===== src/rtl/ntt_seq_pkg.sv =====
// ntt_seq_pkg
// Shared types and widths for the NTT job sequencer:
//   - MOD_IDX_W / TAG_W / CNT_W : field widths of the job command and counter
//   - state_t                   : sequencer FSM encoding
//   - cmd_t                     : queued command {tag, mod_idx}
//   - sat_inc()                 : saturating increment for the jobs counter
package ntt_seq_pkg;

    localparam int MOD_IDX_W = 6;
    localparam int TAG_W     = 4;
    localparam int CNT_W     = 16;
    localparam int CMD_W     = TAG_W + MOD_IDX_W;

    typedef enum logic [2:0] {
        IDLE     = 3'd0,
        LAUNCH   = 3'd1,
        WAIT_ACK = 3'd2,
        RUN      = 3'd3,
        RESPOND  = 3'd4
    } state_t;

    typedef struct packed {
        logic [TAG_W-1:0]     tag;
        logic [MOD_IDX_W-1:0] mod_idx;
    } cmd_t;

    // Increment that sticks at all-ones instead of wrapping.
    function automatic logic [CNT_W-1:0] sat_inc(input logic [CNT_W-1:0] value);
        logic [CNT_W-1:0] result;
        if (value == {CNT_W{1'b1}}) begin
            result = value;
        end else begin
            result = value + CNT_W'(1);
        end
        return result;
    endfunction

endpackage


===== src/rtl/ntt_seq_fifo.sv =====
// ntt_seq_fifo
// Synchronous command FIFO with registered occupancy.
// Parameters: DEPTH (power of two, >= 2), WIDTH (entry width).
// Ports:
//   clk, reset        : rising-edge clock, synchronous active-high reset
//   push, push_data   : write request; ignored while full (no bypass)
//   pop, pop_data     : read request; pop_data shows the head entry
//   full, empty       : occupancy flags
module ntt_seq_fifo #(
    parameter int DEPTH = 4,
    parameter int WIDTH = 10
) (
    input  logic             clk,
    input  logic             reset,
    input  logic             push,
    input  logic [WIDTH-1:0] push_data,
    input  logic             pop,
    output logic [WIDTH-1:0] pop_data,
    output logic             full,
    output logic             empty
);

    localparam int PTR_W = $clog2(DEPTH);

    logic [WIDTH-1:0] mem [DEPTH];
    logic [PTR_W-1:0] wr_ptr;
    logic [PTR_W-1:0] rd_ptr;
    logic [PTR_W:0]   count;
    logic             do_push;
    logic             do_pop;

    assign do_push  = push && !full;
    assign do_pop   = pop && !empty;
    assign full     = (count == (PTR_W+1)'(DEPTH));
    assign empty    = (count == (PTR_W+1)'(0));
    assign pop_data = mem[rd_ptr];

    // Storage array: written at the write pointer on an accepted push.
    always_ff @(posedge clk) begin
        if (reset) begin
            for (int i = 0; i < DEPTH; i++) begin
                mem[i] <= '0;
            end
        end else if (do_push) begin
            mem[wr_ptr] <= push_data;
        end
    end

    // Pointers wrap naturally because DEPTH is a power of two; count is
    // unchanged when a push and a pop land in the same cycle.
    always_ff @(posedge clk) begin
        if (reset) begin
            wr_ptr <= '0;
            rd_ptr <= '0;
            count  <= '0;
        end else begin
            if (do_push) begin
                wr_ptr <= wr_ptr + PTR_W'(1);
            end
            if (do_pop) begin
                rd_ptr <= rd_ptr + PTR_W'(1);
            end
            case ({do_push, do_pop})
                2'b10:   count <= count + (PTR_W+1)'(1);
                2'b01:   count <= count - (PTR_W+1)'(1);
                default: count <= count;
            endcase
        end
    end

endmodule


===== src/rtl/ntt_job_sequencer.sv =====
// ntt_job_sequencer
// Queues host NTT jobs, launches them one at a time on the NTT controller
// and returns a tagged response per job.
// Optional feature: define NTT_JOB_SEQUENCER_TIMEOUT_EN to add a watchdog that
// fails a job (rsp_error=1) after TIMEOUT_CYCLES cycles in WAIT_ACK+RUN.
// Ports:
//   clk, reset                         : clock, synchronous active-high reset
//   cmd_valid/cmd_ready/cmd_mod_idx/cmd_tag : host command (into FIFO)
//   core_start/core_mod_idx/core_done  : NTT controller launch interface
//   rsp_valid/rsp_ready/rsp_tag/rsp_error   : job response to host
//   busy                               : FSM active or commands pending
//   jobs_done_count                    : saturating count of successful jobs
module ntt_job_sequencer
    import ntt_seq_pkg::*;
#(
    parameter int FIFO_DEPTH     = 4,
    parameter int MAX_MOD_IDX    = 59,
    parameter int TIMEOUT_CYCLES = 65535
) (
    input  logic                 clk,
    input  logic                 reset,
    input  logic                 cmd_valid,
    output logic                 cmd_ready,
    input  logic [MOD_IDX_W-1:0] cmd_mod_idx,
    input  logic [TAG_W-1:0]     cmd_tag,
    output logic                 core_start,
    output logic [MOD_IDX_W-1:0] core_mod_idx,
    input  logic                 core_done,
    output logic                 rsp_valid,
    input  logic                 rsp_ready,
    output logic [TAG_W-1:0]     rsp_tag,
    output logic                 rsp_error,
    output logic                 busy,
    output logic [CNT_W-1:0]     jobs_done_count
);

    state_t state;
    state_t next_state;

    cmd_t       cmd_in;
    cmd_t       head;
    logic [CMD_W-1:0] head_raw;
    logic       fifo_full;
    logic       fifo_empty;
    logic       fifo_pop;
    logic       head_bad;
    logic       load_core;
    logic       enter_respond;
    logic       rsp_error_next;
    logic       count_inc;
    logic       wd_expire;

    assign cmd_in.tag     = cmd_tag;
    assign cmd_in.mod_idx = cmd_mod_idx;
    assign head           = cmd_t'(head_raw);
    assign head_bad       = (int'(head.mod_idx) > MAX_MOD_IDX);
    assign cmd_ready      = !fifo_full;
    assign busy           = (state != IDLE) || !fifo_empty;

    ntt_seq_fifo #(
        .DEPTH (FIFO_DEPTH),
        .WIDTH (CMD_W)
    ) u_fifo (
        .clk       (clk),
        .reset     (reset),
        .push      (cmd_valid),
        .push_data (cmd_in),
        .pop       (fifo_pop),
        .pop_data  (head_raw),
        .full      (fifo_full),
        .empty     (fifo_empty)
    );

`ifdef NTT_JOB_SEQUENCER_TIMEOUT_EN
    localparam int WD_W = $clog2(TIMEOUT_CYCLES + 1);

    logic [WD_W-1:0] wd_count;

    // Fires on the last allowed cycle so RESPOND is entered once
    // TIMEOUT_CYCLES cycles have been spent in WAIT_ACK plus RUN.
    assign wd_expire = ((state == WAIT_ACK) || (state == RUN)) &&
                       (int'(wd_count) >= (TIMEOUT_CYCLES - 1));

    // Watchdog counter: cleared when a launch is taken, counts WAIT_ACK/RUN cycles.
    always_ff @(posedge clk) begin
        if (reset) begin
            wd_count <= '0;
        end else if (load_core) begin
            wd_count <= '0;
        end else if ((state == WAIT_ACK) || (state == RUN)) begin
            wd_count <= wd_count + WD_W'(1);
        end else begin
            wd_count <= wd_count;
        end
    end
`else
    assign wd_expire = 1'b0;
`endif

    // Next-state and per-cycle control decode.
    always_comb begin
        next_state     = state;
        fifo_pop       = 1'b0;
        load_core      = 1'b0;
        enter_respond  = 1'b0;
        rsp_error_next = 1'b0;
        count_inc      = 1'b0;
        case (state)
            IDLE: begin
                // Illegal indices are rejected without waiting for the core.
                if (!fifo_empty && head_bad) begin
                    fifo_pop       = 1'b1;
                    enter_respond  = 1'b1;
                    rsp_error_next = 1'b1;
                    next_state     = RESPOND;
                end else if (!fifo_empty && core_done) begin
                    fifo_pop   = 1'b1;
                    load_core  = 1'b1;
                    next_state = LAUNCH;
                end else begin
                    next_state = IDLE;
                end
            end
            LAUNCH: begin
                next_state = WAIT_ACK;
            end
            WAIT_ACK: begin
                if (!core_done) begin
                    next_state = RUN;
                end else if (wd_expire) begin
                    enter_respond  = 1'b1;
                    rsp_error_next = 1'b1;
                    next_state     = RESPOND;
                end else begin
                    next_state = WAIT_ACK;
                end
            end
            RUN: begin
                // A real completion wins over a coincident watchdog expiry.
                if (core_done) begin
                    enter_respond  = 1'b1;
                    rsp_error_next = 1'b0;
                    count_inc      = 1'b1;
                    next_state     = RESPOND;
                end else if (wd_expire) begin
                    enter_respond  = 1'b1;
                    rsp_error_next = 1'b1;
                    next_state     = RESPOND;
                end else begin
                    next_state = RUN;
                end
            end
            RESPOND: begin
                if (rsp_ready) begin
                    next_state = IDLE;
                end else begin
                    next_state = RESPOND;
                end
            end
            default: begin
                next_state = IDLE;
            end
        endcase
    end

    // State register.
    always_ff @(posedge clk) begin
        if (reset) begin
            state <= IDLE;
        end else begin
            state <= next_state;
        end
    end

    // Registered outputs and job register. core_start and rsp_valid are
    // decoded from next_state so they line up with LAUNCH / RESPOND.
    always_ff @(posedge clk) begin
        if (reset) begin
            core_start      <= 1'b0;
            rsp_valid       <= 1'b0;
            core_mod_idx    <= '0;
            rsp_tag         <= '0;
            rsp_error       <= 1'b0;
            jobs_done_count <= '0;
        end else begin
            core_start <= (next_state == LAUNCH);
            rsp_valid  <= (next_state == RESPOND);
            if (fifo_pop) begin
                rsp_tag <= head.tag;
            end
            // Rejected indices are never driven to the core.
            if (load_core) begin
                core_mod_idx <= head.mod_idx;
            end
            if (enter_respond) begin
                rsp_error <= rsp_error_next;
            end
            if (count_inc) begin
                jobs_done_count <= sat_inc(jobs_done_count);
            end
        end
    end

endmodule


===== config.mk =====
export PLATFORM = ihp-sg13g2
export DESIGN_NAME = ntt_job_sequencer
export DESIGN_NICKNAME = d
export VERILOG_FILES = /design/src/rtl/ntt_seq_pkg.sv /design/src/rtl/ntt_seq_fifo.sv /design/src/rtl/ntt_job_sequencer.sv
export SDC_FILE = /design/constraint.sdc
export NUM_CORES = 1
export LEC_CHECK = 0
export ABC_AREA = 1
export BUFFER_PORTS_ARGS = -buffer_cell sg13g2_buf_2
export CAP_MARGIN = 10
export CORE_MARGIN = 17
export CORE_UTILIZATION = 42
export CTS_CLUSTER_DIAMETER = 150
export DETAILED_ROUTE_END_ITERATION = 8
export SYNTH_ARGS = -nofsm -noshare
export SYNTH_HDL_FRONTEND = slang
export SYNTH_HIERARCHICAL = 1
export SYNTH_SLANG_ARGS = --single-unit

===== constraint.sdc =====
create_clock -name clk -period 2.3 [get_ports clk]
set_input_delay 0.46 -clock clk [delete_from_list [all_inputs] [get_ports clk]]
set_output_delay 0.46 -clock clk [all_outputs]
set_load 0.03 [all_outputs]

===== ihp-sg13g2_excerpts/config.mk =====
# Some lines of ihp-sg13g2/config.mk
# The design's config.mk overrides what is set with ?=.
export DONT_USE_CELLS += \
sg13g2_lgcp_1 \
sg13g2_sighold \
sg13g2_slgcp_1 \
sg13g2_dfrbp_2
export IO_PLACER_V ?= Metal2
export IO_PLACER_H ?= Metal3
export CORE_MARGIN ?= 17.5
export PLACE_DENSITY ?= 0.65
export MIN_ROUTING_LAYER    ?= Metal2
export MAX_ROUTING_LAYER    ?= Metal5

===== ihp-sg13g2_excerpts/tech.lef =====
# Some lines of ihp-sg13g2/lef/sg13g2_tech.lef
LAYER Metal2
  TYPE ROUTING ;
  DIRECTION VERTICAL ;
  PITCH 0.48 ;
  WIDTH 0.20 ;
END Metal2
LAYER Metal3
  TYPE ROUTING ;
  DIRECTION HORIZONTAL ;
  PITCH 0.42 ;
  WIDTH 0.20 ;
END Metal3
LAYER Metal4
  TYPE ROUTING ;
  DIRECTION VERTICAL ;
  PITCH 0.48 ;
  WIDTH 0.20 ;
END Metal4
LAYER Metal5
  TYPE ROUTING ;
  DIRECTION HORIZONTAL ;
  PITCH 0.42 ;
  WIDTH 0.20 ;
END Metal5
# Some lines of ihp-sg13g2/lef/sg13g2_stdcell.lef
SITE CoreSite
  CLASS CORE ;
  SIZE 0.48 BY 3.78 ;
END CoreSite

===== ihp-sg13g2_excerpts/setRC.tcl =====
# Some lines of ihp-sg13g2/setRC.tcl
# Resistance in kohm and capacitance in pF, per um of wire. Final timing uses extracted values instead.
set_layer_rc -layer Metal2 -resistance 2.53519E-03 -capacitance 1.69121E-04
set_layer_rc -layer Metal3 -resistance 1.54329E-03 -capacitance 1.82832E-04
set_layer_rc -layer Metal4 -resistance 6.31424E-04 -capacitance 1.66454E-04
set_layer_rc -layer Metal5 -resistance 6.84051E-04 -capacitance 8.57431E-05
set_wire_rc -signal -resistance 2.07259E-03 -capacitance 1.73072E-04
set_wire_rc -clock -resistance 2.48603E-03 -capacitance 1.44812E-04

===== ihp-sg13g2_excerpts/cells.lib =====
/* An excerpt, not the whole library; the values are those that the flow read. Cells: for some kinds
   of gate, the type with the most instances after synthesis. Some cells of the worst setup path
   after layout are included. Some of that path's arcs have their delay table, with only the index
   points near the path's slews and loads. Further tables are examples, with their first few index
   points only. Other cells, attributes and tables are omitted. */
/* ihp-sg13g2/lib/sg13g2_stdcell_typ_1p20V_25C.lib */
library (sg13g2_stdcell_typ_1p20V_25C) {
  delay_model : table_lookup;
  capacitive_load_unit (1,pf);
  leakage_power_unit : "1pW";
  time_unit : "1ns";
  voltage_unit : "1V";
  nom_temperature : 25;
  nom_voltage : 1.2;
  operating_conditions (sg13g2_stdcell_typ_1p20V_25C) {
    process : 1;
    temperature : 25;
    voltage : 1.2;
  }
  power_lut_template (POWER_7x7ds1) {
    variable_1 : input_transition_time;
    variable_2 : total_output_net_capacitance;
  }
  lu_table_template (TIMING_DELAY_7x7ds1) {
    variable_1 : input_net_transition;
    variable_2 : total_output_net_capacitance;
  }
  power_lut_template (passive_POWER_7x1ds1) {
    variable_1 : input_transition_time;
  }
  cell (sg13g2_buf_1) {
    area : 7.2576;
    pin (X) {
      direction : "output";
      function : "A";
      timing () {
        related_pin : "A";
        timing_sense : positive_unate;
        timing_type : combinational;
        cell_fall (TIMING_DELAY_7x7ds1) {
          index_1 ("0.0186, 0.0966, 0.174, 0.3294");
          index_2 ("0.001, 0.0234, 0.039");
          values ( \
            "0.0526983, 0.107891, 0.142774", \
            "0.0854813, 0.142136, 0.177085", \
            "0.105421, 0.163464, 0.198522", \
            "0.132725, 0.194589, 0.229552" \
          );
        }
      }
    }
    pin (A) {
      direction : "input";
      capacitance : 0.00226339;
      rise_capacitance : 0.00229273;
      fall_capacitance : 0.00223405;
    }
  }
  cell (sg13g2_dfrbpq_1) {
    area : 48.9888;
    cell_leakage_power : 510.516;
    pin (Q) {
      direction : "output";
      function : "IQ";
      timing () {
        related_pin : "CLK";
        timing_sense : non_unate;
        timing_type : rising_edge;
        cell_rise (TIMING_DELAY_7x7ds1) {
          index_1 ("0.0186, 0.0966");
          index_2 ("0.001, 0.0234");
          values ( \
            "0.156312, 0.221556", \
            "0.193883, 0.259702" \
          );
        }
      }
    }
    pin (CLK) {
      direction : "input";
      capacitance : 0.00276968;
      rise_capacitance : 0.00296935;
      fall_capacitance : 0.00253673;
      internal_power () {
        rise_power (passive_POWER_7x1ds1) {
          index_1 ("0.0186, 0.0966, 0.174");
          values ( \
            "0.0110468, 0.0106605, 0.0106869" \
          );
        }
      }
    }
    pin (D) {
      direction : "input";
      capacitance : 0.00141962;
      rise_capacitance : 0.00140953;
      fall_capacitance : 0.00142972;
    }
    pin (RESET_B) {
      direction : "input";
      capacitance : 0.00508666;
      rise_capacitance : 0.00509659;
      fall_capacitance : 0.00507838;
    }
    ff (IQ,IQN) {
      clear : "RESET_B'";
      clocked_on : "CLK";
      next_state : "D";
    }
  }
  cell (sg13g2_inv_1) {
    area : 5.4432;
    cell_leakage_power : 63.0032;
    pin (Y) {
      direction : "output";
      function : "!(A)";
    }
    pin (A) {
      direction : "input";
      capacitance : 0.00286745;
      rise_capacitance : 0.0029192;
      fall_capacitance : 0.00281571;
    }
  }
  cell (sg13g2_nand2_1) {
    area : 7.2576;
    cell_leakage_power : 81.2456;
    pin (Y) {
      direction : "output";
      function : "!(A*B)";
      internal_power () {
        related_pin : "B";
        rise_power (POWER_7x7ds1) {
          index_1 ("0.0186, 0.0966");
          index_2 ("0.001, 0.0234");
          values ( \
            "0.00191815, 0.00206323", \
            "0.00176814, 0.00192937" \
          );
        }
      }
    }
    pin (A) {
      direction : "input";
      capacitance : 0.00288593;
      rise_capacitance : 0.00292764;
      fall_capacitance : 0.00284422;
    }
    pin (B) {
      direction : "input";
      capacitance : 0.00297812;
      rise_capacitance : 0.00309603;
      fall_capacitance : 0.0028602;
    }
  }
  cell (sg13g2_nand2_2) {
    area : 10.8864;
    pin (Y) {
      direction : "output";
      function : "!(A*B)";
      timing () {
        related_pin : "B";
        timing_sense : negative_unate;
        timing_type : combinational;
        cell_fall (TIMING_DELAY_7x7ds1) {
          index_1 ("0.0966, 0.174");
          index_2 ("0.001, 0.0468");
          values ( \
            "0.0573555, 0.170153", \
            "0.0707263, 0.201703" \
          );
        }
      }
    }
    pin (A) {
      direction : "input";
      capacitance : 0.00559162;
      rise_capacitance : 0.00568422;
      fall_capacitance : 0.00549903;
    }
    pin (B) {
      direction : "input";
      capacitance : 0.00571313;
      rise_capacitance : 0.00595231;
      fall_capacitance : 0.00547395;
    }
  }
  cell (sg13g2_nand3_1) {
    area : 9.072;
    pin (Y) {
      direction : "output";
      function : "!(A*B*C)";
      timing () {
        related_pin : "A";
        timing_sense : negative_unate;
        timing_type : combinational;
        cell_rise (TIMING_DELAY_7x7ds1) {
          index_1 ("0.0966, 0.174");
          index_2 ("0.001, 0.0234");
          values ( \
            "0.0492942, 0.132368", \
            "0.0610425, 0.166523" \
          );
        }
      }
    }
    pin (A) {
      direction : "input";
      capacitance : 0.00287977;
      rise_capacitance : 0.00291574;
      fall_capacitance : 0.0028438;
    }
    pin (B) {
      direction : "input";
      capacitance : 0.00300949;
      rise_capacitance : 0.00311491;
      fall_capacitance : 0.00290407;
    }
    pin (C) {
      direction : "input";
      capacitance : 0.00297917;
      rise_capacitance : 0.00310025;
      fall_capacitance : 0.00285809;
    }
  }
  cell (sg13g2_nor2_1) {
    area : 7.2576;
    pin (Y) {
      direction : "output";
      function : "!(A+B)";
      timing () {
        related_pin : "B";
        timing_sense : negative_unate;
        timing_type : combinational;
        cell_rise (TIMING_DELAY_7x7ds1) {
          index_1 ("0.0186, 0.0966");
          index_2 ("0.001, 0.0234");
          values ( \
            "0.0354437, 0.167884", \
            "0.0583183, 0.203188" \
          );
        }
      }
    }
    pin (A) {
      direction : "input";
      capacitance : 0.00304068;
      rise_capacitance : 0.00301218;
      fall_capacitance : 0.00306918;
    }
    pin (B) {
      direction : "input";
      capacitance : 0.00291906;
      rise_capacitance : 0.00299277;
      fall_capacitance : 0.00284534;
    }
  }
  cell (sg13g2_nor3_2) {
    area : 16.3296;
    pin (Y) {
      direction : "output";
      function : "!(A+B+C)";
      timing () {
        related_pin : "C";
        timing_sense : negative_unate;
        timing_type : combinational;
        cell_rise (TIMING_DELAY_7x7ds1) {
          index_1 ("0.0186, 0.0966, 0.174, 0.3294");
          index_2 ("0.001, 0.0468");
          values ( \
            "0.0462979, 0.253526", \
            "0.0695274, 0.282839", \
            "0.0837911, 0.313448", \
            "0.103388, 0.372808" \
          );
        }
      }
    }
    pin (A) {
      direction : "input";
      capacitance : 0.00575969;
      rise_capacitance : 0.00569391;
      fall_capacitance : 0.00582547;
    }
    pin (B) {
      direction : "input";
      capacitance : 0.0057518;
      rise_capacitance : 0.00575015;
      fall_capacitance : 0.00575344;
    }
    pin (C) {
      direction : "input";
      capacitance : 0.00557185;
      rise_capacitance : 0.00574315;
      fall_capacitance : 0.00540054;
    }
  }
  cell (sg13g2_o21ai_1) {
    area : 9.072;
    cell_leakage_power : 126.64;
    pin (Y) {
      direction : "output";
      function : "!((A1+A2)*B1)";
    }
    pin (A1) {
      direction : "input";
      capacitance : 0.00337155;
      rise_capacitance : 0.00346418;
      fall_capacitance : 0.00327892;
    }
    pin (A2) {
      direction : "input";
      capacitance : 0.0033406;
      rise_capacitance : 0.00352754;
      fall_capacitance : 0.00315366;
    }
    pin (B1) {
      direction : "input";
      capacitance : 0.00320963;
      rise_capacitance : 0.00329962;
      fall_capacitance : 0.00311964;
    }
  }
}

==> Cells and area after synthesis, for the excerpt's cell types <==
{ "synth_cells_by_type": {"columns": ["lib_cell", "count", "area_um2"], "rows": [
  ["nand2_1", 98, 711.2],
  ["dfrbpq_1", 80, 3919.1],
  ["inv_1", 76, 413.7],
  ["o21ai_1", 54, 489.9],
  ["nor2_1", 25, 181.4],
  ["nand3_1", 21, 190.5],
  ["buf_1", 10, 72.6],
  ["nand2_2", 5, 54.4],
  ["nor3_2", 3, 49.0],
  ["other types (21)", 124, 1322.3],
  ["total", 496, 7404.2]
]} }

==> Slew, load and delay along the final worst setup path <==
With extracted wires. A load is pins plus wire; the timer also models wire resistance, so a delay can differ from the table's value at that load.
{ "layout_launch": {"path_type": "reg-to-reg", "launch_clock_arrival_ns": 0.3321} }
{ "layout_path_arcs": {"columns": ["lib_cell", "arc", "edges", "wire_delay_in_ns", "input_transition_ns", "output_load_pF", "cell_delay_ns", "t_out_ns"], "rows": [
  ["dfrbpq_1", "CLK -> Q", "rise -> rise", 0.0000, 0.0335, 0.0233, 0.2283, 0.5604],
  ["nand2_2", "B -> Y", "rise -> fall", 0.0001, 0.1005, 0.0169, 0.0974, 0.6579],
  ["nor3_2", "C -> Y", "fall -> rise", 0.0002, 0.0725, 0.0163, 0.1327, 0.7908],
  ["nand4_1", "A -> Y", "rise -> fall", 0.0001, 0.1372, 0.0172, 0.2331, 1.0241],
  ["nor3_2", "C -> Y", "fall -> rise", 0.0002, 0.2246, 0.0211, 0.1963, 1.2206],
  ["nand4_1", "A -> Y", "rise -> fall", 0.0002, 0.1840, 0.0153, 0.2330, 1.4537],
  ["nor3_2", "C -> Y", "fall -> rise", 0.0001, 0.2121, 0.0162, 0.1681, 1.6220],
  ["nand3_1", "A -> Y", "rise -> fall", 0.0002, 0.1546, 0.0095, 0.1433, 1.7654],
  ["buf_1", "A -> X", "fall -> fall", 0.0001, 0.1171, 0.0226, 0.1456, 1.9111],
  ["buf_1", "A -> X", "fall -> fall", 0.0002, 0.0786, 0.0364, 0.1629, 2.0742],
  ["nand3_1", "A -> Y", "fall -> rise", 0.0007, 0.1181, 0.0036, 0.0628, 2.1376],
  ["nand2_1", "A -> Y", "rise -> fall", 0.0000, 0.0489, 0.0040, 0.0527, 2.1903],
  ["nor2_1", "B -> Y", "fall -> rise", 0.0000, 0.0472, 0.0032, 0.0571, 2.2475]
]} }
{ "layout_capture": {"arrival_ns": 2.2475, "required_time_ns": 2.5112, "setup_slack_ns": 0.2637} }

==> results.yml <==
critical_path:
  startpoint_type: "flip-flop"
  cp_data_arrival_time_ns: 2.25
  end_kind: "flip-flop"
  crit_required_ns: 2.51
  crit_type: "reg2reg"
  worstPathMaxFanout: 8
logic_synthesis:
  yosysTopAreaCell: "dfrbpq_1"
  synth_comb_area_leader: "simple AND/OR/NAND/NOR gates"
  synth_xor_xnor_area_share_pct: 2.35
  yosys.area.top_type_share_pct: 52.9
  yosys-top-cells-area: "dfrbpq_1 53%, nand2_1 9.6%, o21ai_1 6.6%, inv_1 5.6%, a21oi_1 4.8%"
  ys_warn_count: 4
  synthCells: 496
  synth_mux_area_share_pct: 0
  yosysSeqAreaShare_pct: 52.9
  yosys_most_used_dff: "dfrbpq_1"
  synthSimpleGateAreaFrac_pct: 22.0
  synth-compound-area-share_pct: 13.7
  ys_seq_elements: 80
  syn_area_sq_mm: 0.00740
  syn_area_per_cell_sq_um: 14.9
  ys_types: 30
cts:
  cts_post_setup_buffers_inserted: 0
  clk_latency_ns: 0.33
  h-tree-depth: 4
  clkTransAtPathRegs_ns: 0.03
  cts_tree: "built"
  cts.sinks: 80
  cts_resized: 0
  cts_buffers: 17
  root_buffer: "buf_4"
  clk_path_buf_depth: 2
  cts-hold-fix-buffers: 0
global_route:
  grt_util_all_layers_pct: 6.57
  grt_max_degree: 17
  overflow: 0
  first_global_vias: 3517
  grt_pass1_wl_mm: 21.1
  grt_antenna_before_repair: 0
placement:
  port_buffers: 45
  routabilityCongestion: 0.482
  post-place-ws_ns: 0.272
  dp_hpwl_mm: 10.1
finish:
  mostFrequentLayoutCells: "98 x nand2_1, 80 x dfrbpq_1, 80 x tiehi, 76 x inv_1, 54 x o21ai_1"
  final_common_cell: "nand2_1"
  synthToLayoutAreaGrowth_pct: 18.3
  nets: 660
  diodes: 0
  drive_above_1_share_pct: 14.0
drt:
  firstDrtPassIters: 4
  vias: 3329
  wl_metal4_um: 127
  routedWlPerCell_um: 19.9
  drt_iter0_drc: 178
  antenna_left: 0
  drc: 0
  drt-metal2-wl_mm: 6.95
  vias_per_cell: 5.18
  drt_wl_total_mm: 12.8
  wl_metal3_mm: 5.73
floorplan:
  die_area_sq_mm: 0.0278
  core_sq_mm: 0.0170
  taps: 0
  num_io_pins: 46
  die_h_um: 167
  start_util_pct: 43.5
  rows: 34
  dieWidth_um: 167
sta:
  period_minus_slack_ns: 2.04
  worst_pin_slew_ns: 0.289
  slew_headroom_pct: 88.5
  drv_fanout: 1
  grt_setup_unrepaired: "no"
  setup_violations: 0
  hold_viol: 0
  skew_ns: 0.00642
  period_share_pct: 88.5
  hold_ws_ns: 0.287
  fmax_mhz: 491
  drv_slew: 0
  final.setup.tns_ns: 0
  layout_setup_ws_ns: 0.264
run:
  drv_cap: 0
status:
  status: "complete, but fails checks"
  violations: "fanout limit"
power:
  pwr_density_cell_mw_per_mm2: 386
  max-vdd-ir-drop_mv: 7.19
  leakage_nw: 547
worst_hold_path:
  hp-class: "reg2reg"
## critical path, cell delays in order (launching register included)
cell      delay (ns)
dfrbpq_1        0.23
nand2_2         0.10
nor3_2          0.13
nand4_1         0.23
nor3_2          0.20
nand4_1         0.23
nor3_2          0.17
nand3_1         0.14
buf_1           0.15
buf_1           0.16
nand3_1         0.06
nand2_1         0.05
nor2_1          0.06
## cells by family after synthesis
family / Yosys count
other cells: 2
simple gates: 195
compound gates: 108
flops: 80
xor+xnor: 12
buf+inv: 99
## cell usage after synthesis, types with 2 or more instances
cell type / instances
a21oi_1: 39
tiehi: 2
a21oi_2: 2
a22oi_1: 11
inv_1: 76
nor2b_1: 12
nand3_1: 21
buf_2: 4
dfrbpq_1: 80
xnor2_1: 12
buf_1: 10
buf_4: 5
nor3_2: 3
nand4_1: 4
a21o_1: 2
nand2_1: 98
nor2b_2: 4
nor2_2: 11
nor2_1: 25
inv_2: 2
nor3_1: 5
o21ai_1: 54
nand2_2: 5
nand2b_1: 3
## routing by layer
layer   track usage, %  vias up  share of wire, %
Metal1               -     1859                 -
Metal2            16.3     1444                54
Metal3            10.6       26                45
Metal4               0        0              0.99
Metal5               0        -                 0
## final timing paths
| kind | cells after the start | slack (ns) | to | start |
|---|---|---|---|---|
| worst min register to register | 2 | 0.29 | core_mod_idx[0] | core_mod_idx[0] |
| worst max register to register | 12 | 0.26 | jobs_done_count[2] | jobs_done_count[1] |
| worst min-delay path | 2 | 0.29 | core_mod_idx[0] | core_mod_idx[0] |
| worst max-delay path | 12 | 0.26 | jobs_done_count[2] | jobs_done_count[1] |
## flip-flops by register name, indices dropped and copies added (netlist names), named ones only
name / cells
u_fifo/wr_ptr: 2
rsp_error: 1
core_start: 1
rsp_tag: 4
state: 3
u_fifo/mem: 40
jobs_done_count: 16
u_fifo/rd_ptr: 2
u_fifo/count: 3
core_mod_idx: 6
## report_power, final
part           total [W]  switching (W)  internal (W)
Combinational   0.000416       0.000281      0.000135
Clock           0.000875       0.000351      0.000524
Sequential       0.00209      0.0000499       0.00204
Total            0.00338       0.000681       0.00270
## through the flow
step	cells	total power (W)	utilization [%]	area, sq um
final	643	0.00338	51.5	8760
after global routing	643	0.00352	51.5	8760
after CTS	643	0.00341	51.5	8760
after detailed placement	626	0.00253	49.2	8370
after global placement	626	0.00252	49.2	8370
after floorplan	574	0.00238	-	7970
## cell type report
cell class / instances / area, sq um
repair buffers: 72 / 604
inverters: 79 / 446
clock buffers: 17 / 392
flip-flops and latches: 80 / 3920
multi-input cells: 315 / 2820
tie cells: 80 / 581
fillers: 1008 / 8260
Power figures use the tool's default switching activity.
